`src/rtl/rom_fill_ctrl_if.sv`:
```
// Signal bundle between the refill controller, the ROM cache/core side and the
// instruction memory bridge.
interface rom_fill_ctrl_if #(
  parameter int unsigned LINE_WORDS_LOG2 = 2,
  parameter int unsigned CNT_W           = 16
);
  localparam int unsigned LINE_WORDS = 1 << LINE_WORDS_LOG2;

  logic                      miss_req;
  logic [31:0]               miss_addr;
  logic [32*LINE_WORDS-1:0]  line_data;
  logic                      line_valid;
  logic                      mem_req;
  logic [31:0]               mem_addr;
  logic                      mem_ack;
  logic [31:0]               mem_rdata;
  logic                      busy;
  logic [CNT_W-1:0]          fill_count;

  modport master (
    input  miss_req, miss_addr, mem_ack, mem_rdata,
    output line_data, line_valid, mem_req, mem_addr, busy, fill_count
  );

  modport slave (
    output miss_req, miss_addr, mem_ack, mem_rdata,
    input  line_data, line_valid, mem_req, mem_addr, busy, fill_count
  );
endinterface

```
`src/rtl/rom_fill_ctrl.sv`:
```
// Instruction-cache refill controller: fetches one aligned line word by word
// over a req/ack bus and presents it with a one-cycle store strobe.
module rom_fill_ctrl #(
  parameter int unsigned LINE_WORDS_LOG2 = 2,
  parameter int unsigned CNT_W           = 16
) (
  input logic           clk,
  input logic           reset,
  rom_fill_ctrl_if.master bus
);
  localparam int unsigned LINE_WORDS = 1 << LINE_WORDS_LOG2;
  localparam int unsigned OFS_W      = LINE_WORDS_LOG2 + 2;
  localparam logic [31:0] BASE_MASK  = {{(32-OFS_W){1'b1}}, {OFS_W{1'b0}}};

  typedef enum logic [1:0] {IDLE, FETCH, DONE, RECOVER} state_e;

  state_e                             state_q, state_d;
  logic [31:0]                        base_q, base_d;
  logic [LINE_WORDS_LOG2-1:0]         idx_q, idx_d;
  logic                               mem_req_q, mem_req_d;
  logic [31:0]                        mem_addr_q, mem_addr_d;
  logic                               line_valid_q, line_valid_d;
  logic                               busy_q, busy_d;
  logic [CNT_W-1:0]                   fill_count_q, fill_count_d;
  logic [LINE_WORDS-1:0][31:0]        line_q, line_d;

  always_ff @(posedge clk or posedge reset) begin
    if (reset) begin
      state_q      <= IDLE;
      base_q       <= '0;
      idx_q        <= '0;
      mem_req_q    <= 1'b0;
      mem_addr_q   <= '0;
      line_valid_q <= 1'b0;
      busy_q       <= 1'b0;
      fill_count_q <= '0;
      line_q       <= '0;
    end else begin
      state_q      <= state_d;
      base_q       <= base_d;
      idx_q        <= idx_d;
      mem_req_q    <= mem_req_d;
      mem_addr_q   <= mem_addr_d;
      line_valid_q <= line_valid_d;
      busy_q       <= busy_d;
      fill_count_q <= fill_count_d;
      line_q       <= line_d;
    end
  end

  // Outputs are registered, so every *_d describes what the next state presents.
  always_comb begin
    state_d      = state_q;
    base_d       = base_q;
    idx_d        = idx_q;
    mem_req_d    = 1'b0;
    line_valid_d = 1'b0;
    fill_count_d = fill_count_q;
    line_d       = line_q;

    case (state_q)
      IDLE: begin
        if (bus.miss_req) begin
          base_d    = bus.miss_addr & BASE_MASK;
          idx_d     = '0;
          mem_req_d = 1'b1;
          state_d   = FETCH;
        end
      end
      FETCH: begin
        mem_req_d = 1'b1;
        if (bus.mem_ack) begin
          line_d[idx_q] = bus.mem_rdata;
          idx_d         = idx_q + 1'b1;
          if (idx_q == '1) begin
            mem_req_d    = 1'b0;
            line_valid_d = 1'b1;
            fill_count_d = fill_count_q + 1'b1;
            state_d      = DONE;
          end
        end
      end
      DONE:    state_d = RECOVER;
      RECOVER: state_d = IDLE;
      default: state_d = IDLE;
    endcase

    mem_addr_d = mem_req_d ? (base_d + 32'({idx_d, 2'b00})) : mem_addr_q;
    busy_d     = (state_d != IDLE);
  end

  assign bus.mem_req    = mem_req_q;
  assign bus.mem_addr   = mem_addr_q;
  assign bus.line_valid = line_valid_q;
  assign bus.busy       = busy_q;
  assign bus.fill_count = fill_count_q;
  assign bus.line_data  = line_q;
endmodule

```
`src/flat_wrapper.sv`:
```
// flat-port wrapper written by rule: the top's interface ports become plain ports
module rom_fill_ctrl_flat 
#(
  parameter int unsigned LINE_WORDS_LOG2 = 2,
  parameter int unsigned CNT_W           = 16
)
  (clk, reset, bus_miss_req, bus_miss_addr, bus_mem_ack, bus_mem_rdata, bus_line_data, bus_line_valid, bus_mem_req, bus_mem_addr, bus_busy, bus_fill_count);
  rom_fill_ctrl_if #(.LINE_WORDS_LOG2(LINE_WORDS_LOG2), .CNT_W(CNT_W)) bus_i ();
  input logic clk;
  input logic reset;
  input wire logic [$bits(bus_i.miss_req)-1:0] bus_miss_req;
  input wire logic [$bits(bus_i.miss_addr)-1:0] bus_miss_addr;
  input wire logic [$bits(bus_i.mem_ack)-1:0] bus_mem_ack;
  input wire logic [$bits(bus_i.mem_rdata)-1:0] bus_mem_rdata;
  output wire logic [$bits(bus_i.line_data)-1:0] bus_line_data;
  output wire logic [$bits(bus_i.line_valid)-1:0] bus_line_valid;
  output wire logic [$bits(bus_i.mem_req)-1:0] bus_mem_req;
  output wire logic [$bits(bus_i.mem_addr)-1:0] bus_mem_addr;
  output wire logic [$bits(bus_i.busy)-1:0] bus_busy;
  output wire logic [$bits(bus_i.fill_count)-1:0] bus_fill_count;
  assign bus_i.miss_req = bus_miss_req;
  assign bus_i.miss_addr = bus_miss_addr;
  assign bus_i.mem_ack = bus_mem_ack;
  assign bus_i.mem_rdata = bus_mem_rdata;
  assign bus_line_data = bus_i.line_data;
  assign bus_line_valid = bus_i.line_valid;
  assign bus_mem_req = bus_i.mem_req;
  assign bus_mem_addr = bus_i.mem_addr;
  assign bus_busy = bus_i.busy;
  assign bus_fill_count = bus_i.fill_count;
  rom_fill_ctrl #(.LINE_WORDS_LOG2(LINE_WORDS_LOG2), .CNT_W(CNT_W)) u_core (.clk(clk), .reset(reset), .bus(bus_i));
endmodule
```
`config.mk`:
```
export PLATFORM = asap7
export DESIGN_NAME = rom_fill_ctrl_flat
export DESIGN_NICKNAME = d
export VERILOG_FILES = /design/src/rtl/rom_fill_ctrl_if.sv /design/src/rtl/rom_fill_ctrl.sv /design/src/flat_wrapper.sv
export SDC_FILE = /design/constraint.sdc
export NUM_CORES = 1
export LEC_CHECK = 0
export ABC_AREA = 1
export ABC_CLOCK_PERIOD_IN_PS = 510
export BUFFER_PORTS_ARGS = -buffer_cell BUFx2_ASAP7_75t_R
export CAP_MARGIN = 25
export CORE_MARGIN = 1
export CORE_UTILIZATION = 56
export CORNER = BC
export DETAILED_ROUTE_END_ITERATION = 10
export GPL_TIMING_DRIVEN = 0
export PLACE_DENSITY = 0.88
export SETUP_SLACK_MARGIN = 50.0
export SYNTH_ARGS = -nofsm -noshare
export SYNTH_HDL_FRONTEND = slang
export SYNTH_SLANG_ARGS = --single-unit
```
`constraint.sdc`:
```
# times in ps, capacitances in fF
create_clock -name clk -period 510 [get_ports clk]
set_input_delay 0 -clock clk [delete_from_list [all_inputs] [get_ports clk]]
set_output_delay 0 -clock clk [all_outputs]
set_load 0.5 [all_outputs]
```
==> impl_metrics.tcl, run 1 <==
set metrics [dict create \
    setup_violations 0 \
    clock-sinks 215 \
    synth_seq_area_share 0.517 \
    outcome "finished, final reports clean" \
    min_period_ps 386 \
    avgSynthCellArea_um2 0.138 \
    synthTopCellsByArea "DFFASRHQNx1 52%, AND3x1 8.4%, AO21x1 8.4%" \
    tightest_slew_ps 167 \
    first_pass_iters 6 \
    max_slew_margin 0.479 \
    grt_max_degree 62 \
    yosys_warnings 1 \
    htree_levels 1 \
    ios 247 \
    synthCells 1139 \
    drt-vias-per-instance 6.72 \
    critPathTopFamily "simple AND/OR/NAND/NOR gates" \
    critPathSlowestCell "DFFASRHQNx1" \
    ant_nets 0 \
    synth_top_area_frac 0.517 \
    track_usage 0.158 \
    drv_cap 0 \
    dp_hpwl_mm 2.84 \
    worstHoldPathCells 7 \
    grt_pass1_vias 13300 \
    end_kind "register" \
    grt_overflow 0 \
    min_period_over_period 0.757 \
    cp_max_fo 10 \
    cts_resized 0 \
    crit_path_start_kind "register" \
    final_util 0.801 \
    core.rowCount 61 \
    cts-buffers-inserted 25 \
    crit_type "register to register" \
    fp.dieArea_um2 353 \
    timing.critical_path.buf_inv 4 \
    clock_latency_ps 73 \
    wire_per_inst_um 2.19 \
    gp_congestion 0.581 \
    rsz0062_at_grt "no" \
    cts_tree "built" \
    clkSlewWorstSetupHoldPaths_ps 12 \
    nets 2042 \
    path_depth 16 \
    vias 14200 \
    p_per_area_nw_per_um2 15800 \
    coreArea_um2 276 \
    synthFlopType "DFFASRHQNx1" \
    crit_arrival_ps 444 \
    grt_pass1_wl_mm 7.06 \
    ir_drop_v 0.00636 \
    crit_chain "INVx3, BUFx6f, NAND2x2, NOR2x2, NAND2x1, AOI21x1, FAx1, INVx1, NAND2x2, NOR2x2, NAND2x1, NOR2x1, INVx1, NAND2x1, AO21x1, OAI21x1" \
    ys_types 30 \
    slew_viol_final 0 \
    route.detailed.drc 0 \
    layout-drive-gt1-share 0.378 \
    ys_seq_elements 215 \
    cts_setup_buffers 0 \
    cpPeakStageDelay_ps 63 \
    drt_iter0_drc 396 \
    timing.critical_path.mode_cell "NAND2x1" \
    die_y_um 18.8 \
    fin_worst_skew_ps 7.30 \
    finalHoldViolations 0 \
    antenna_cells 0 \
    synth_area_um2 158 \
    initial_utilization 0.572 \
    synth_area_leader_cell "DFFASRHQNx1" \
    wirelength_mm 4.62 \
    finalSetupTns_ps 0 \
    fmax_mhz 2590 \
    area_delta_synth_final_pct 40.0 \
    clockBufferDepth 3 \
    cts.root.buffer_cell "BUFx4" \
    hold_path_class "input port to register" \
    die-width_um 18.8 \
    leakage_nw 107 \
    async_flop_share 1.00 \
    r2r_cells 16 \
    required_ps 567 \
    port_buffers 242 \
]
-- layout by cell type, fill, tap and decap left out, types with 2 or more instances in the layout --
| cell type | instances |
|---|---|
| NAND3x1 | 10 |
| INVx1 | 239 |
| BUFx6f | 3 |
| BUFx16f | 3 |
| BUFx8 | 27 |
| DFFASRHQNx1 | 215 |
| TIEHIx1 | 215 |
| BUFx4f | 2 |
| XOR2x2 | 20 |
| BUFx3 | 5 |
| AND3x1 | 152 |
| INVx2 | 2 |
| AND2x2 | 8 |
| BUFx2 | 645 |
| AO21x1 | 152 |
| NOR2x1 | 70 |
| OA21x2 | 10 |
| NAND2x2 | 6 |
| AOI21x1 | 11 |
| INVx3 | 5 |
| OR2x2 | 4 |
| OAI21x1 | 80 |
| BUFx4 | 3 |
| NOR2x2 | 5 |
| NOR3x1 | 5 |
| NAND2x1 | 82 |
| OR4x1 | 2 |
-- metrics by stage --
step           setup WS, ps  cell area [um2]  power [mW]  hold WS [ps]  std cells
6_report                124              221        3.49          3.17       2111
5_1_grt                 113              221        3.58         0.302       2111
4_1_cts                 130              221        3.42         0.430       2111
3_5_place_dp            135              189        2.72          20.2       1720
3_3_place_gp          -11.9              188        2.71          19.7       1717
2_1_floorplan           103              167        2.28          3.38       1353
-- state kept, by name, summed over array words and instances (netlist names) --
register,flops
u_core.bus.line_data,128
u_core.idx_q,2
u_core.bus.busy,1
u_core.state_q,2
u_core.base_q,32
u_core.bus.fill_count,16
u_core.bus.line_valid,1
u_core.bus.mem_addr,32
u_core.bus.mem_req,1
-- cells by family (layout without fill, tap and decap cells) --
| kind of cell | count (synthesis) | after routing | synth area share |
|---|---|---|---|
| buffers and inverters | 301 | 937 | 0.0972 |
| AO/OA/AOI/OAI | 255 | 255 | 0.160 |
| other | 1 | 215 | 0.000277 |
| adder cells (fa/ha/maj) | 1 | 1 | 0.00129 |
| flip-flops | 215 | 215 | 0.517 |
| XOR/XNOR | 20 | 20 | 0.0203 |
| AND/OR/NAND/NOR | 346 | 346 | 0.204 |
-- cell type report --
| type | count | area (um2) |
|---|---|---|
| sequential | 215 | 81.5 |
| multi-input combinational | 622 | 60.9 |
| fill | 991 | 54.9 |
| timing repair buffer | 593 | 44.0 |
| inverter | 243 | 10.7 |
| tie | 215 | 9.40 |
| clock buffer | 39 | 5.85 |
| buffer | 58 | 4.65 |
| tap | 122 | 3.56 |
| clock inverter | 4 | 0.306 |
-- worst min-delay path, cell delays in order --
cell    delay [ps]
BUFx2           10
BUFx2           12
BUFx2           12
BUFx2           12
BUFx2           15
AND3x1          12
AO21x1          12
-- worst paths after layout --
check	to	slack (ps)	start
min in group asynchronous	u_core.bus.fill_count[12]	7	reset
max in group asynchronous	u_core.bus.line_data[58]	416	reset
worst max register to register	u_core.bus.mem_addr[14]	124	u_core.state_q[0]
worst min-delay path	u_core.bus.line_data[79]	3	bus_mem_rdata[15]
worst min register to register	u_core.base_q[0]	38	u_core.base_q[0]
worst max-delay path	u_core.bus.mem_addr[14]	124	u_core.state_q[0]
-- repair_timing --
action	in CTS	in global routing
endpoints found under the hold margin	307	0
hold buffers	348	0
endpoints found under the setup margin	0	0
-- power by group --
group	internal, mW	switching (mW)	leakage, nW
registers	1.02	0.114	24.7
clock network	0.289	0.234	5.13
logic	0.831	1.00	77.0
-- synth_stat cells, types with 10 or more instances --
cell type      n
BUFx2         47
DFFASRHQNx1  215
AOI21x1       11
XOR2x2        20
AO21x1       152
OA21x2        10
OAI21x1       80
NOR2x1        70
NAND3x1       10
AND3x1       152
NAND2x1       82
INVx1        240
-- per-layer routing --
| layer | track usage | vias to the layer above | routed length [um] |
|---|---|---|---|
| M1 | - | 5011 | - |
| M2 | 0.323 | 7365 | 1230 |
| M3 | 0.366 | 1621 | 2460 |
| M4 | 0.0440 | 179 | 760 |
| M5 | 0.0333 | 0 | 165 |
| M6 | 0 | 0 | 0 |
| M7 | 0 | - | 0 |
Power figures use the tool's default switching activity.
==> run 2, diff against run 1 <==
ABC_CLOCK_PERIOD_IN_PS = 405   (was 510)
clock period = 405 ps   (was 510 ps; I/O delays follow)
==> impl_metrics.tcl, run 2 (synthesis results as in run 1) <==
set metrics [dict create \
    outcome "finished, final reports clean" \
    finalSetupTns_ps 0 \
    drv_cap 0 \
    route.detailed.drc 0 \
    min_period_ps 335 \
    wl_m4_um 758 \
    required_ps 461 \
    wirelength_mm 4.86 \
    dp.cells 1720 \
    max_slew_margin 0.526 \
    slew_viol_final 0 \
    crit_chain "BUFx3, INVx1, NOR2x1, OAI21x1, OAI21x1, FAx1, INVx1, NAND2x2, NOR2x2, NAND2x2, NOR2x2, NAND2x2, AND2x2, OAI21x1, NAND2x1" \
    cts-buffers-inserted 25 \
    dp_hpwl_mm 2.84 \
    layout_commonest_cell "BUFx2" \
    crit_type "register to register" \
    fin_worst_skew_ps 5.33 \
    multiInputGateArea_um2 61.0 \
    register_area_um2 81.5 \
    ant_nets 0 \
    grt_overflow 0 \
    final_cell_mix "644 x BUFx2, 239 x INVx1, 215 x DFFASRHQNx1, 215 x TIEHIx1" \
    fp.dieArea_um2 353 \
    die-width_um 18.8 \
    finalHoldViolations 0 \
    core.rowCount 61 \
    gp_congestion 0.570 \
    vias 14600 \
    p_per_area_nw_per_um2 20000 \
    rsz0062_at_grt "no" \
    place_ws_ps 30.8 \
    grt_pass1_wl_mm 7.35 \
    crit_arrival_ps 391 \
    crit_path_start_kind "register" \
    track_usage 0.165 \
    antenna_cells 0 \
    critPathSlowestCell "DFFASRHQNx1" \
    routed-wl-m3_mm 2.55 \
    fmax_mhz 2980 \
    setup_violations 0 \
    ios 247 \
    largest_register_ffs 128 \
    dpl_cell_area_um2 189 \
    nFillCells 950 \
    die_y_um 18.8 \
    final_cell_count_no_fill 2117 \
    htree_levels 1 \
    nets 2052 \
    clock-sinks 215 \
    total_power_mw 4.44 \
    m2_length_mm 1.26 \
    layout-drive-gt1-share 0.381 \
    clkSlewWorstSetupHoldPaths_ps 12 \
    area_delta_synth_final_pct 40.6 \
    ir_drop_v 0.00780 \
    final_area_um2 222 \
    drt_iter0_drc 306 \
    fin_ws_ps 69.5 \
    hold_path_class "input port to register" \
    clockBufferDepth 3 \
    clock_latency_ps 73 \
    end_kind "register" \
    port_buffers 242 \
    cts_tree "built" \
    wire_per_inst_um 2.30 \
    grt_pass1_vias 13700 \
    min_period_over_period 0.828 \
    leakage_nw 108 \
    drt-vias-per-instance 6.88 \
    coreArea_um2 276 \
    initial_utilization 0.572 \
    cts.root.buffer_cell "BUFx4" \
    cpPeakStageDelay_ps 39 \
    cp_max_fo 9 \
    grt_max_degree 79 \
    tightest_slew_ps 152 \
    first_pass_iters 4 \
]
[run 2: cell count changes in the layout (fill, tap and decap cells not counted)]
cell	change
BUFx12	+2
INVx3	-2
NOR2x2	+1
BUFx2	-1
NOR2x1	-1
NAND2x2	+1
NAND2x1	-1
BUFx3	+7
[run 2: critical path: cells and delay by family (launching register included)]
family | cells | cell delay [ps]
AO/OA/AOI/OAI | 3 | 46
adder cells (fa/ha/maj) | 1 | 26
buffers and inverters | 3 | 57
flip-flops | 1 | 39
AND/OR/NAND/NOR | 8 | 144
[run 2: timing repair]
| item | in CTS | in global routing |
|---|---|---|
| setup endpoints to repair | 14 | 14 |
| gates resized for setup | 0 | 2 |
| hold endpoints to repair | 365 | 2 |
| setup buffers | 1 | 6 |
| hold buffers | 349 | 2 |
| pin swaps | 1 | 4 |
[run 2: path summary, 6_finish.rpt]
check                                       start                         to  slack (ps)  cells past startpoint
max                               u_core.idx_q[1]    u_core.bus.mem_addr[18]          70                     15
min                             bus_mem_rdata[30]   u_core.bus.line_data[62]           2                      7
max reg2reg                       u_core.idx_q[1]    u_core.bus.mem_addr[18]          70                     15
min reg2reg                u_core.bus.mem_addr[8]     u_core.bus.mem_addr[8]          39                      1
max in group asynchronous                   reset    u_core.bus.line_data[1]         277                      9
min in group asynchronous                   reset  u_core.bus.line_data[107]           5                      8
[run 2: through the flow]
step	hold WS [ps]	utilization
4_1_cts	0.0286	0.802
2_1_floorplan	3.38	-
5_1_grt	0.0273	0.804
3_3_place_gp	19.7	0.683
3_5_place_dp	16.1	0.687
6_report	2.19	0.804
[run 2: power breakdown]
group / switching [mW] / internal [mW] / total, mW
clock network: 0.287 / 0.383 / 0.669
registers: 0.146 / 1.28 / 1.43
logic: 1.29 / 1.05 / 2.34
[run 2: cell type report]
class                      count  area share
buffer                        58      0.0210
clock buffer                  37      0.0271
clock inverter                 2    0.000657
inverter                     243      0.0484
multi-input combinational    622       0.275
sequential                   215       0.367
tap                          122      0.0160
tie                          215      0.0424
timing repair buffer         603       0.202
[run 2: per-layer routing]
layer  share of wire  GRT usage  up-vias
M1                 -          -     5027
M2              0.26      0.333     7570
M3              0.52      0.374     1700
M4              0.16     0.0401      256
M5             0.061     0.0588        2
M6                 0          0        0
M7                 0          0        -
